===== config.mk =====
export PLATFORM = asap7
export DESIGN_NAME = mem_stage
export DESIGN_NICKNAME = d
export VERILOG_FILES = /design/src/rtl/mem_pkg.sv /design/src/rtl/mem_stage_load_align.sv /design/src/rtl/mem_stage.sv
export SDC_FILE = /design/constraint.sdc
export NUM_CORES = 1
export LEC_CHECK = 0
export BUFFER_PORTS_ARGS = -buffer_cell BUFx2_ASAP7_75t_R
export CAP_MARGIN = 20
export CORE_MARGIN = 1.2
export CORE_UTILIZATION = 34
export CORNER = TC
export CTS_CLUSTER_SIZE = 12
export DETAILED_ROUTE_END_ITERATION = 6
export GPL_TIMING_DRIVEN = 0
export HOLD_SLACK_MARGIN = 2.0
export SETUP_SLACK_MARGIN = 20.0
export SYNTH_ARGS = -nofsm -noshare
export SYNTH_HDL_FRONTEND = slang
export SYNTH_SLANG_ARGS = --single-unit

===== constraint.sdc =====
# times in ps, capacitances in fF
create_clock -name clk -period 510 [get_ports clk]
set_clock_uncertainty 15 [all_clocks]
set_input_delay 51 -clock clk [delete_from_list [all_inputs] [get_ports clk]]
set_output_delay 51 -clock clk [all_outputs]
set_load 5 [all_outputs]

===== src/rtl/mem_pkg.sv =====
// -----------------------------------------------------------------------------
// mem_pkg
// Shared definitions for the memory-access pipeline stage:
//   - RISC-V load/store funct3 encodings
//   - FSM state encoding (IDLE / REQ / WAIT)
//   - helpers for store lane steering and misalignment detection
// -----------------------------------------------------------------------------
package mem_pkg;

    // Load funct3 encodings
    localparam logic [2:0] F3_LB  = 3'b000;
    localparam logic [2:0] F3_LH  = 3'b001;
    localparam logic [2:0] F3_LW  = 3'b010;
    localparam logic [2:0] F3_LBU = 3'b100;
    localparam logic [2:0] F3_LHU = 3'b101;

    // Store funct3 encodings
    localparam logic [2:0] F3_SB  = 3'b000;
    localparam logic [2:0] F3_SH  = 3'b001;
    localparam logic [2:0] F3_SW  = 3'b010;

    typedef enum logic [1:0] {
        IDLE = 2'd0,
        REQ  = 2'd1,
        WAIT = 2'd2
    } state_t;

    // Byte enables for a store; funct3[1:0] carries the access size.
    function automatic logic [3:0] store_be(input logic [2:0] funct3,
                                            input logic [1:0] offset);
        logic [3:0] be;
        case (funct3[1:0])
            F3_SB[1:0]: be = 4'b0001 << offset;
            F3_SH[1:0]: be = offset[1] ? 4'b1100 : 4'b0011;
            default:    be = 4'b1111;
        endcase
        return be;
    endfunction

    // Replicate the store datum across every lane it could land in, so the
    // byte enables alone pick the destination bytes.
    function automatic logic [31:0] store_wdata(input logic [2:0]  funct3,
                                                input logic [31:0] data);
        logic [31:0] wd;
        case (funct3[1:0])
            F3_SB[1:0]: wd = {4{data[7:0]}};
            F3_SH[1:0]: wd = {2{data[15:0]}};
            default:    wd = data;
        endcase
        return wd;
    endfunction

    // Halfword with odd address, or word not on a 4-byte boundary.
    function automatic logic is_misaligned(input logic [2:0] funct3,
                                           input logic [1:0] offset);
        logic m;
        case (funct3[1:0])
            F3_SH[1:0]: m = offset[0];
            F3_SW[1:0]: m = (offset != 2'b00);
            default:    m = 1'b0;
        endcase
        return m;
    endfunction

endpackage


===== src/rtl/mem_stage_load_align.sv =====
// -----------------------------------------------------------------------------
// load_align
// Combinational load-data alignment: picks the addressed byte/halfword out of
// the returned memory word and sign- or zero-extends it according to funct3.
// Ports:
//   rdata   in  32  word returned by data memory
//   offset  in  2   byte offset of the load address
//   funct3  in  3   RISC-V load funct3 (LB/LH/LW/LBU/LHU)
//   data    out 32  aligned, extended load result
// -----------------------------------------------------------------------------
import mem_pkg::*;

module load_align (
    input  logic [31:0] rdata,
    input  logic [1:0]  offset,
    input  logic [2:0]  funct3,
    output logic [31:0] data
);

    logic [7:0]  byte_sel;
    logic [15:0] half_sel;

    always_comb begin
        case (offset)
            2'd0:    byte_sel = rdata[7:0];
            2'd1:    byte_sel = rdata[15:8];
            2'd2:    byte_sel = rdata[23:16];
            default: byte_sel = rdata[31:24];
        endcase
        // offset[0] is deliberately ignored for halfwords
        half_sel = offset[1] ? rdata[31:16] : rdata[15:0];

        case (funct3)
            F3_LB:   data = {{24{byte_sel[7]}}, byte_sel};
            F3_LBU:  data = {24'h0, byte_sel};
            F3_LH:   data = {{16{half_sel[15]}}, half_sel};
            F3_LHU:  data = {16'h0, half_sel};
            default: data = rdata;
        endcase
    end

endmodule


===== src/rtl/mem_stage.sv =====
// -----------------------------------------------------------------------------
// mem_stage
// Memory-access stage of the RV32IM 5-stage pipeline. Takes the EX/MEM
// register, issues loads/stores on a valid/ready data-memory port, aligns load
// data and drives the MEM/WB register (also the MEM/WB forwarding source).
//
// Handshake: a request transfers on any cycle where dmem_req_valid_o and
// dmem_req_ready_i are both 1; once valid is raised the request fields stay
// stable until that transfer. Load data is taken on a cycle with
// dmem_rsp_valid_i=1 while in WAIT only (never in the acceptance cycle).
//
// Optional feature (macro MEM_MISALIGN_CHECK_EN): misaligned halfword/word
// accesses are not issued; they retire in one cycle without a register write
// and pulse misalign_o. Without the macro misalign_o is tied 0.
//
// Ports:
//   clk, rst                 clock, synchronous active-high reset
//   valid_i .. funct3_i      EX/MEM register contents
//   stall_o                  hold IF/ID/EX and EX/MEM this cycle (comb)
//   dmem_req_*               data-memory request channel
//   dmem_rsp_*               data-memory load response
//   wb_*                     MEM/WB register
//   misalign_o               misaligned-access pulse
//   dbg_state                current FSM state (debug)
// -----------------------------------------------------------------------------
import mem_pkg::*;

module mem_stage #(
    parameter int ADDR_W = 32
) (
    input  logic              clk,
    input  logic              rst,
    input  logic              valid_i,
    input  logic [31:0]       alu_result_i,
    input  logic [31:0]       store_data_i,
    input  logic [4:0]        rd_addr_i,
    input  logic              reg_write_i,
    input  logic              mem_read_i,
    input  logic              mem_write_i,
    input  logic [2:0]        funct3_i,
    output logic              stall_o,
    output logic              dmem_req_valid_o,
    input  logic              dmem_req_ready_i,
    output logic              dmem_req_we_o,
    output logic [ADDR_W-1:0] dmem_req_addr_o,
    output logic [31:0]       dmem_req_wdata_o,
    output logic [3:0]        dmem_req_be_o,
    input  logic              dmem_rsp_valid_i,
    input  logic [31:0]       dmem_rsp_rdata_i,
    output logic              wb_valid_o,
    output logic [31:0]       wb_data_o,
    output logic [4:0]        wb_rd_addr_o,
    output logic              wb_reg_write_o,
    output logic              misalign_o,
    output logic [1:0]        dbg_state
);

    state_t state;

    // Latched request
    logic [ADDR_W-1:0] addr_q;
    logic              we_q;
    logic [31:0]       wdata_q;
    logic [3:0]        be_q;
    logic [2:0]        funct3_q;
    logic [1:0]        offset_q;
    logic [4:0]        rd_q;
    logic              reg_write_q;

    // Decoded view of the incoming EX/MEM contents
    logic              mem_op;
    logic              is_store;
    logic              mis;
    logic              issue;
    logic [ADDR_W-1:0] in_addr;
    logic [31:0]       in_wdata;
    logic [3:0]        in_be;
    logic [31:0]       load_data;

    always_comb begin
        mem_op   = valid_i & (mem_read_i | mem_write_i);
        is_store = mem_write_i;
`ifdef MEM_MISALIGN_CHECK_EN
        mis      = mem_op & is_misaligned(funct3_i, alu_result_i[1:0]);
`else
        mis      = 1'b0;
`endif
        issue    = mem_op & ~mis;
        in_addr  = {alu_result_i[ADDR_W-1:2], 2'b00};
        in_wdata = store_wdata(funct3_i, store_data_i);
        in_be    = is_store ? store_be(funct3_i, alu_result_i[1:0]) : 4'b1111;
    end

    // Request channel and stall. In IDLE the request comes straight from the
    // inputs so a ready memory accepts it without a bubble.
    always_comb begin
        dmem_req_valid_o = 1'b0;
        dmem_req_we_o    = 1'b0;
        dmem_req_addr_o  = '0;
        dmem_req_wdata_o = 32'h0;
        dmem_req_be_o    = 4'h0;
        stall_o          = 1'b0;
        case (state)
            IDLE: begin
                dmem_req_valid_o = issue;
                dmem_req_we_o    = is_store;
                dmem_req_addr_o  = in_addr;
                dmem_req_wdata_o = in_wdata;
                dmem_req_be_o    = in_be;
                // an accepted store retires now; anything else must wait
                stall_o          = issue & ~(is_store & dmem_req_ready_i);
            end
            REQ: begin
                dmem_req_valid_o = 1'b1;
                dmem_req_we_o    = we_q;
                dmem_req_addr_o  = addr_q;
                dmem_req_wdata_o = wdata_q;
                dmem_req_be_o    = be_q;
                stall_o          = ~(we_q & dmem_req_ready_i);
            end
            WAIT: begin
                stall_o          = ~dmem_rsp_valid_i;
            end
            default: ;
        endcase
    end

    load_align u_load_align (
        .rdata  (dmem_rsp_rdata_i),
        .offset (offset_q),
        .funct3 (funct3_q),
        .data   (load_data)
    );

    always_ff @(posedge clk) begin
        if (rst) begin
            state          <= IDLE;
            wb_valid_o     <= 1'b0;
            wb_data_o      <= 32'h0;
            wb_rd_addr_o   <= 5'd0;
            wb_reg_write_o <= 1'b0;
            addr_q         <= '0;
            we_q           <= 1'b0;
            wdata_q        <= 32'h0;
            be_q           <= 4'h0;
            funct3_q       <= 3'd0;
            offset_q       <= 2'd0;
            rd_q           <= 5'd0;
            reg_write_q    <= 1'b0;
        end else begin
            // bubble unless something retires below
            wb_valid_o     <= 1'b0;
            wb_reg_write_o <= 1'b0;
            case (state)
                IDLE: begin
                    if (valid_i) begin
                        if (!mem_op) begin
                            wb_valid_o     <= 1'b1;
                            wb_data_o      <= alu_result_i;
                            wb_rd_addr_o   <= rd_addr_i;
                            wb_reg_write_o <= reg_write_i & (rd_addr_i != 5'd0);
                        end else if (mis) begin
                            wb_valid_o     <= 1'b1;
                        end else begin
                            addr_q      <= in_addr;
                            we_q        <= is_store;
                            wdata_q     <= in_wdata;
                            be_q        <= in_be;
                            funct3_q    <= funct3_i;
                            offset_q    <= alu_result_i[1:0];
                            rd_q        <= rd_addr_i;
                            reg_write_q <= reg_write_i;
                            if (dmem_req_ready_i) begin
                                if (is_store) begin
                                    wb_valid_o <= 1'b1;
                                end else begin
                                    state <= WAIT;
                                end
                            end else begin
                                state <= REQ;
                            end
                        end
                    end
                end
                REQ: begin
                    if (dmem_req_ready_i) begin
                        if (we_q) begin
                            wb_valid_o <= 1'b1;
                            state      <= IDLE;
                        end else begin
                            state      <= WAIT;
                        end
                    end
                end
                WAIT: begin
                    if (dmem_rsp_valid_i) begin
                        wb_valid_o     <= 1'b1;
                        wb_data_o      <= load_data;
                        wb_rd_addr_o   <= rd_q;
                        wb_reg_write_o <= reg_write_q & (rd_q != 5'd0);
                        state          <= IDLE;
                    end
                end
                default: state <= IDLE;
            endcase
        end
    end

`ifdef MEM_MISALIGN_CHECK_EN
    logic misalign_q;
    always_ff @(posedge clk) begin
        if (rst) begin
            misalign_q <= 1'b0;
        end else begin
            misalign_q <= (state == IDLE) & mis;
        end
    end
    assign misalign_o = misalign_q;
`else
    assign misalign_o = 1'b0;
`endif

    assign dbg_state = state;

endmodule


* Word level (Yosys, flattened, before mapping) *
Cells that the tools add are included.
Widths: inputs -> output; s select.

word-level totals
  word-level logic and storage cells = 89
  register bits = 119

cells by class
  bitwise operators = 10
  mux-type cells = 41
  eq/ne operators = 14
  reductions and logical operators = 10
  shifts and indexed selects = 1

operators with widths
  kind                 count
  $pmux 32 s2          4
  $pmux 32 s4          1
  $mux 32              3
  $pmux 8 s3           1
  $mux 16              1
  $pmux 4 s2           2
  $mux 5               3
  $mux 2               7
  $mux 1               10
  $ne 2x2->1 const B   5
  $pmux 5 s2           1
  $reduce_bool 5->1    2
  $mux 4               2
  $and 1x1->1          6
  $eq 2x1->1 const B   3
  $eq 3x3->1 const B   2
  $logic_not 2->1      3
  $pmux 1 s2           3
  $pmux 1 s3           2
  $pmux 2 s3           1
  $reduce_and 5->1     1
  $eq 2x2->1 const B   2
  $reduce_and 4->1     1
  $shl 1x2->4 const A  1
  other kinds (7)      9

* Logic depth before layout (Yosys ltp) *
Gate-level depths: netlist of run 1.

  depth after elaboration = 5
  depth in mapped cells = 8

* Modules after synthesis *
From an unflattened synthesis of run 1, not the netlist that was laid out.

unflattened totals
  cell total of the unflattened synthesis = 982
  area total of the unflattened synthesis = 114.832 µm²

modules (own cells, without submodules)
  module      sequential area each (µm²)  cells an instance  area an instance (µm²)  times used
  mem_stage   34.700                      846                101.316                 1
  load_align  0.000                       136                13.516                  1

* Worst setup path after synthesis of run 1 *
OpenSTA, ideal clock, no wires.

  path kind = register to output
  from = register state[0], in the netlist dbg_state[0]
  to = output port dmem_req_addr_o[14]
  data arrival time = 260.4 ps
  path slack = 183.6 ps
  required time = 444.0 ps
  stages on the path, launching flop included = 6
  cell sequence = DFFHQNx1 -> BUFx2 -> INVx1 -> BUFx2 -> BUFx2 -> OA211x2

on the way
  word-level cells in the longest chain between the ends = 2
  elaborated cells between the ends (all ways) = 3

RTL lines
  item                                                  line              RTL
  start, declared                                       mem_stage.sv:58   state_t state;
  start signal, assigned                                mem_stage.sv:137  state <= IDLE;
  start signal, assigned                                mem_stage.sv:177  state <= WAIT;
  start signal, assigned                                mem_stage.sv:180  state <= REQ;
  $eq 2x1->1 / $logic_not 2->1 (equally long branches)  mem_stage.sv:103  case (state)
  $pmux 32 s2 (*)                                       mem_stage.sv:103
  end, declared                                         mem_stage.sv:45   output logic [ADDR_W-1:0] dmem_req_addr_o,

Mark *: on every way between the ends. The rest lies on a longest branch, timed or not.

* Worst setup path in the final report of run 1 *
  from = register state[0], in the netlist dbg_state[0]
  to = output port dmem_req_valid_o

on the way
  word-level cells in the longest chain between the ends = 2
  elaborated cells between the ends (all ways) = 3

RTL lines
  item                                                  line              RTL
  $eq 2x1->1 / $logic_not 2->1 (equally long branches)  mem_stage.sv:103
  $pmux 1 s2 (*)                                        mem_stage.sv:103
  end, declared                                         mem_stage.sv:42   output logic dmem_req_valid_o,

Marks and branches as above.

==> metrics, run 1 <==
status complete, no violations; wire per inst about 2.6 microns; total CTS buffers 17; first-pass GRT wire length just over 5000 microns; utilization after layout ~45%; Pint ~0.0006 W; M2 wire length 1380 microns; Seq/Total Area, Yosys 31.5%; cells after synthesis 880; startpoint types flip-flop; Row Count 66; Core ar. roughly 320 sq um; ANT cells 0; Max Cap Violations 0; Crit-path slowest cell DFFHQNx1; CTS sink cnt 119; grt ovf 0; Logic pwr share about a third; fin crit share 90.8%; RSZ-0062 raised after global routing false; pwr/cell area around 6700 mW/mm^2; Worst Path Required 444 ps; Routed Antenna Nets 0; CP max FO 10; Synth Register Bits 119; crit-path cells NAND2x1, OR2x2, BUFx2, BUFx2, BUFx2, NAND2x1, BUFx2; asr flop ratio synth 0%; DP HPWL between 2000 and 3000 microns; M3 wire len between 1500 and 2000 microns; post-synth top area share 31.5%; Max Root-Sink Buffers 2; max-slew violation count 0; Arr. time, crit path approximately 400 ps; setup bufs post-CTS 0; switching share of power 36.4%; die width slightly above 20 microns; Max stage delay on crit path just over 70 ps; Detailed Route WL 3550 microns; I/O pin count ~230; top post-synthesis cells by count 125 x OA211x2, 123 x NAND2x1, 119 x DFFHQNx1; leakage power ~120 nW; die area between 400 and 500 sq um; CTS tree done; root buffer cell BUFx4; largest net degree at the start of global routing 17; vias in the first global route a little over 9000; Switching Power around 0.00035 W; vias just over 10000; drt pass-1 iters 4; Worst Tran Pin Value around 73 ps; Synth area leaders DFFHQNx1 32%, OA211x2 13%, NAND2x1 9.8%; setup TNS 0 ps; initial core utilization ~34%; post-synth cell types 40; P&R area growth vs syn 29.9%; uppermost layer routed M5; # setup viols final 0; most numerous cell in the Yosys netlist OA211x2; Die Ht slightly above 20 microns; slew margin rel. 77.2%; GRT Util Overall between 10 and 15%; share of cells above drive strength 1 a little under three fifths; Synth Flop Type DFFHQNx1; Post-DP Area roughly 130 sq um; Netlist Area Pre-Place between 100 and 150 sq um; design area about 140 sq um; Synth Area per Inst roughly 0.13 sq um; Critical Path Sink Type primary output; largest area contributor in the netlist DFFHQNx1; vias per std cell 7.41; Highest Clock Rate ~2.2 GHz; Total Power 0.000953 W; CTS clk-pin slew, worst paths 16 ps; most frequent CP cell BUFx2; Peak VDD IR ~2300 uV; sequential share of power between 30% and 40%; power share of the clock group between 30% and 40%; WL M4 ~440 microns; final routed DRC violation total 0; Crit Path Class flip-flop to primary output; initial DRC count 206; pre-CTS WS between 100 and 150 ps; fin nets 1332; min Tclk post-route roughly 460 ps; Setup WS post-layout around 47 ps; routability cong. 0.562; H-tree Lvls 4; Tightest Hold Check Type primary input to flip-flop; Yosys Warn Count 1; Final Hold Fails 0; Port Buf Inserts 219; clock latency on the worst-skew pair between 80 and 90 ps
[placed cells by master (no fill, tap or decap), types with 2 or more instances in the layout]
master	n
BUFx3	7
AOI211x1	9
CKINVDCx6p67	2
INVx5	2
BUFx10	16
BUFx4f	2
AO31x2	4
OR3x1	25
NOR2x1	22
OA21x2	44
AND2x2	56
OA22x2	10
NAND2x2	2
AOI21x1	18
INVx8	2
NAND3x1	16
AO32x2	10
DFFHQNx1	119
AND4x1	2
BUFx6f	7
TIELOx1	3
INVx2	3
AND3x1	6
AO21x1	41
AO32x1	18
OAI21x1	29
OAI22x1	27
OR2x2	7
OA211x2	125
OR4x1	2
NAND2x1	123
INVx6	5
INVx1	64
INVx3	4
BUFx2	389
[kinds of logic after synthesis]
family / count (synthesis) / synth area share [%]
AOI/OAI and AO/OA: 338 / 36.3
DFF: 119 / 31.5
other: 1 / 0.0397
and+or+nand+nor: 264 / 22.3
buffers and inverters: 158 / 9.80
[metrics by stage]
| stage | instances | hold WS (ps) |
|---|---|---|
| finish | 1365 | 6.78 |
| global placement | 1233 | 43.6 |
| floorplan | 882 | 41.4 |
| detailed placement | 1233 | 43.2 |
| CTS | 1347 | 2.17 |
| global route | 1365 | 2.11 |
[metal layers]
layer,up-vias,GRT usage [%]
M7,-,0
M6,0,0
M5,0,2.34
M4,111,4.28
M3,663,19.5
M2,5538,23.1
M1,3804,-
[final cells by class]
cell class	instances	area, sq um
fillers	1724	177
multi-input cells	602	64.5
flip-flops and latches	119	34.7
repair buffers	319	23.3
plain buffers	89	7.67
well taps	132	3.85
clock buffers	17	3.37
inverters	69	3.13
clock inverters	15	2.32
tie cells	3	0.131
[timing repair]
item                                    CTS  global route
gates resized for setup                   0             1
hold endpoints to repair                 70            18
hold buffers                             82            18
endpoints found under the setup margin    0            11
[power groups by stage]
stage          logic (W)  registers (W)  clock network, W
6_report        0.000317       0.000326          0.000309
2_1_floorplan   0.000227       0.000334                 0
3_5_place_dp    0.000304       0.000335                 0
3_3_place_gp    0.000303       0.000335                 0
4_1_cts         0.000316       0.000327          0.000311
5_1_grt         0.000331       0.000327          0.000320
[path summary, 6_finish.rpt]
| path | end | from | cells after the start | slack [ps] |
|---|---|---|---|---|
| worst max-delay path | dmem_req_valid_o | dbg_state[0] | 7 | 47 |
| worst min-delay path | rd_q[3] | rd_addr_i[3] | 3 | 7 |
| worst max register to register | addr_q[29] | dbg_state[0] | 6 | 181 |
| worst min register to register | wb_rd_addr_o[2] | wb_rd_addr_o[2] | 1 | 44 |
[registers in the layout, summed over array words and instances (netlist names), 2 cells and up]
register / count
addr_q: 30
be_q: 4
dbg_state: 2
funct3_q: 3
offset_q: 2
rd_q: 5
wb_data_o: 32
wb_rd_addr_o: 5
wdata_q: 32
[worst max-delay path, delay by kind of cell (launching register included)]
| kind | cells | cell delay [ps] |
|---|---|---|
| buffers and inverters | 4 | 153 |
| AND/OR/NAND/NOR | 3 | 81 |
| flip-flops | 1 | 72 |
No activity file was read; power rests on OpenSTA's default activity.
==> inputs of run 2 (changes only) <==
Settings changed: GPL_TIMING_DRIVEN 0 to default, MAX_ROUTING_LAYER from default to M5, REMOVE_ABC_BUFFERS from default to 1.
==> run 2 against run 1 <==
  * Final cell count decreased by 4.9%
  * Via count decreased by 7.1%
  * Global-route usage increased by 1.3 points
  * Sequential power barely moved
  * Power increased by 3.1%
  * Worst setup slack improved by 9.3 ps
==> metrics, run 2 (synthesis gave the netlist of run 1 again) <==
status complete, no violations; Worst Path Required 444 ps; Levels on crit path 5; first-pass GRT wire length ~4600 microns; Crit Path Class flip-flop to primary output; Post-CTS Resized 0; startpoint types flip-flop; CTS tree done; hold_sp store_data_i[6]; I/O pin count around 230; ANT cells 0; Die Ht around 20 microns; Max Cap Violations 0; DP HPWL around 2100 microns; pwr/cell area 7130 mW/mm^2; Critical Path Sink Type primary output; share of cells above drive strength 1 54.7%; slew margin rel. between 20% and 30%; hold depth 5; die width just over 20 microns; initial DRC count about 180; min Tclk post-route approximately 450 ps; wire per inst 2.37 microns; Worst Tran Pin Value 231 ps; total CTS buffers 17; vias between 9000 and 10000; initial core utilization between 30% and 40%; # setup viols final 0; Tightest Hold Check Type primary input to flip-flop; CP max FO 80; Routed Antenna Nets 0; clock latency on the worst-skew pair roughly 84 ps; Setup WS post-layout around 56 ps; RSZ-0062 raised after global routing false; Inst Count DP between 1000 and 1500; grt ovf 0; worst reg2reg path startpoint offset_q[1]; Core ar. 319 sq um; max-slew violation count 0; final routed DRC violation total 0; P&R area growth vs syn 25.1%; Row Count 66; utilization after layout a little over two fifths; CTS clk-pin slew, worst paths ~16 ps; crit-path cells INVx3, BUFx6f, NAND2x1, OA211x2, BUFx2; vias in the first global route between 8000 and 9000; Max stage delay on crit path 105 ps; delay-heaviest family, CP flip-flops; vias per std cell 7.24; Arr. time, crit path 388 ps; die area ~420 sq um; routability cong. a little under 0.6; Worst Path Buf+Inv 3; CTS sink cnt roughly 120; drt pass-1 iters 3; Port Buf Inserts 221; Crit-path slowest cell DFFHQNx1; largest net degree at the start of global routing 90; Detailed Route WL 3070 microns; Max Root-Sink Buffers 2; Total Power 0.000982 W; leading cell type in the layout, fill and taps excluded BUFx2; non-filler cells, final around 1300; RR Endpoint wb_data_o[24]; fin crit share 89.0%; most frequent cells in the layout 327 x BUFx2, 125 x OA211x2, 123 x NAND2x1, 119 x DFFHQNx1, 63 x INVx1; hold_ws about 6.1 ps; GRT Util Overall 11.4%; Highest Clock Rate approximately 2.2 GHz; H-tree Lvls 4; fin nets around 1300; leakage power roughly 120 nW; biggest regs wb_data_o x32, wdata_q x32, addr_q x30; pre-CTS WS between 90 and 100 ps; r2r setup slk 89 ps; Reg2Reg Depth 5; Final Hold Fails 0; root buffer cell BUFx4; Peak VDD IR about 2300 uV; Hold Path End wdata_q[6]
-- run 2: changes by cell type in the layout (fill, tap and decap cells not counted), sizes merged --
cell / change
BUF: -54
INV: -10
CKINVDC: -3
-- run 2: report_power, final --
group | total [W] | internal (W) | switching [W]
clock | 0.000357 | 0.000237 | 0.000120
sequential | 0.000329 | 0.000311 | 0.0000182
combinational | 0.000296 | 0.000128 | 0.000168
-- run 2: layout make-up --
type / instances / area, sq um
clock buffers: 28 / 5.83
flip-flops and latches: 119 / 34.7
multi-input cells: 602 / 64.5
well taps: 132 / 3.85
tie cells: 3 / 0.131
clock inverters: 2 / 0.146
repair buffers: 343 / 25.4
inverters: 69 / 3.18
fillers: 1643 / 182
-- run 2: through the flow --
stage	cell area (sq um)	TNS, ps
floorplan	102	-14292
global placement	124	0
detailed placement	124	0
CTS	137	0
global route	138	0
finish	138	0
-- run 2: worst reg2reg max path, delay by kind of cell, from the launching register on --
kind                   cells  stage delay, ps
buffers and inverters      1              48
AOI/OAI and AO/OA          2              96
and+or+nand+nor            2             162
DFF                        1              86
-- run 2: worst max path at each step --
stage                                      to          from  slack, ps
after floorplan              dmem_req_be_o[1]  dbg_state[0]       -230
after global placement          wb_data_o[31]   offset_q[1]         95
after detailed placement        wb_data_o[24]   offset_q[1]         92
after CTS                 dmem_req_addr_o[23]  dbg_state[0]         68
after global routing       dmem_req_addr_o[6]  dbg_state[0]         42
final                      dmem_req_addr_o[6]  dbg_state[0]         56
-- run 2: what timing repair did --
action,4_1_cts,5_1_grt
hold buffers,97,8
endpoints found under the hold margin,79,8
setup buffers,0,0
-- run 2: layer usage --
layer,track usage (%),up-vias,routed length [microns]
M5,3.29,0,153
M2,21.3,5068,1310
M3,15.5,539,1310
M7,-,-,0
M4,2.88,121,290
M1,-,3672,-
M6,-,0,0
==> inputs of run 3 (changes only) <==
Settings changed: BUFFER_PORTS_ARGS -buffer_cell BUFx2_ASAP7_75t_R to -buffer_cell BUFx4_ASAP7_75t_R, CORE_UTILIZATION 34 to 59, PLACE_DENSITY from default to 0.88.
==> run 3 against run 2 <==
  * Sequential share of layout area fell by 0.39 points
  * Die area fell by 38%
  * Critical path depth did not move
  * Combinational power rose by 6%
  * Largest cell class unchanged
  * Wire length fell by 9.8%
  * Global-route usage rose by 5.3 points
==> metrics, run 3 (synthesis gave the netlist of run 1 again) <==
status complete, no violations; clock latency on the worst-skew pair 83 ps; Max Cap Violations 0; Final Hold Fails 0; first-pass GRT wire length 4340 microns; # setup viols final 0; DP HPWL 1930 microns; setup TNS 0 ps; Core ar. between 150 and 200 sq um; worst reg2reg path startpoint offset_q[1]; pwr/cell area approximately 7300 mW/mm^2; leakage power 128 nW; vias in the first global route 8454; Post-CTS Resized 0; Row Count 50; worst setup path start dbg_state[0]; Crit Path Class flip-flop to primary output; Worst Path Required roughly 440 ps; Highest Clock Rate about 2.2 GHz; vias per std cell between 7 and 8; share of cells above drive strength 1 between 50% and 60%; hold_ws 6.91 ps; die area roughly 260 sq um; drt pass-1 iters 4; Critical Path Sink Type primary output; Worst Tran Pin Value around 230 ps; P&R area growth vs syn 27.1%; Peak VDD IR 2840 uV; hold_sp dmem_rsp_valid_i; CTS clk-pin slew, worst paths 14 ps; initial core utilization 59.9%; CP max FO 18; Detailed Route WL 2770 microns; max-slew violation count 0; setup bufs post-CTS 0; ANT cells 0; hold buffers post-CTS 49; initial DRC count between 200 and 250; startpoint types flip-flop; biggest regs wb_data_o x32, wdata_q x32, addr_q x30; Max Root-Sink Buffers 2; root buffer cell BUFx4; Post-DP Area 130 sq um; Die Ht roughly 16 microns; CTS tree done; min Tclk post-route 458 ps; RSZ-0062 raised after global routing false; H-tree Lvls 4; final routed DRC violation total 0; die width roughly 16 microns; slew margin rel. a little over a quarter; vias between 9000 and 10000; Tightest Hold Check Type primary input to flip-flop; wire per inst ~2.3 microns; Routed Antenna Nets 0; leading cell type in the layout, fill and taps excluded BUFx4; GRT Util Overall around 17%; grt ovf 0; design area ~140 sq um; routability cong. slightly below 0.6; total CTS buffers 17; fin crit share 89.7%; most frequent cells in the layout 222 x BUFx4, 125 x OA211x2, 123 x NAND2x1, 119 x DFFHQNx1, 63 x INVx1; Arr. time, crit path slightly below 400 ps; largest net degree at the start of global routing 81; Port Buf Inserts between 200 and 250; CTS sink cnt ~120; I/O pin count ~230; fin nets 1212
## run 3: critical path, stage by stage (launching register included)
cell and delay [ps]:
DFFHQNx1 102, INVx2 24, NAND2x1 74, BUFx6f 49
OAI21x1 15, BUFx4 34
## run 3: cell type report
type	instances	area, sq um
fillers	874	43.8
clock inverters	4	0.350
clock buffers	28	6.24
well taps	100	2.92
flip-flops and latches	119	34.7
repair buffers	288	27.9
tie cells	3	0.131
inverters	69	3.15
multi-input cells	602	64.5
## run 3: power breakdown
| part | internal [W] | leakage (nW) | total, W | switching, W |
|---|---|---|---|---|
| registers | 0.000311 | 26.8 | 0.000330 | 0.0000185 |
| clock network | 0.000260 | 9.87 | 0.000385 | 0.000125 |
| logic | 0.000148 | 91.4 | 0.000313 | 0.000165 |
## run 3: metrics by stage
| step | setup slack, ps | utilization, % | power [W] | cells |
|---|---|---|---|---|
| final | 52.4 | 76.1 | 0.00103 | 1213 |
| after global routing | 37.6 | 76.1 | 0.00105 | 1213 |
| after CTS | 55.0 | 76.1 | 0.00103 | 1212 |
| after detailed placement | 91.5 | 70.6 | 0.000642 | 1131 |
| after global placement | 96.9 | 70.6 | 0.000641 | 1131 |
| after floorplan | -230 | - | 0.000544 | 793 |
## run 3: per-layer routing
layer,wire [microns],track usage [%],part of all wire (%)
M7,0,-,0
M6,0,-,0
M5,117,3.86,4.2
M4,369,5.37,13
M3,1280,24.3,46
M2,997,29.2,36
## run 3: worst paths after layout
path / endpoint / slack (ps) / cells after the start
min reg2reg: wb_rd_addr_o[3] / 43 / 1
min: dbg_state[1] / 7 / 4
max reg2reg: wb_data_o[27] / 84 / 5
max: dmem_req_wdata_o[10] / 52 / 5
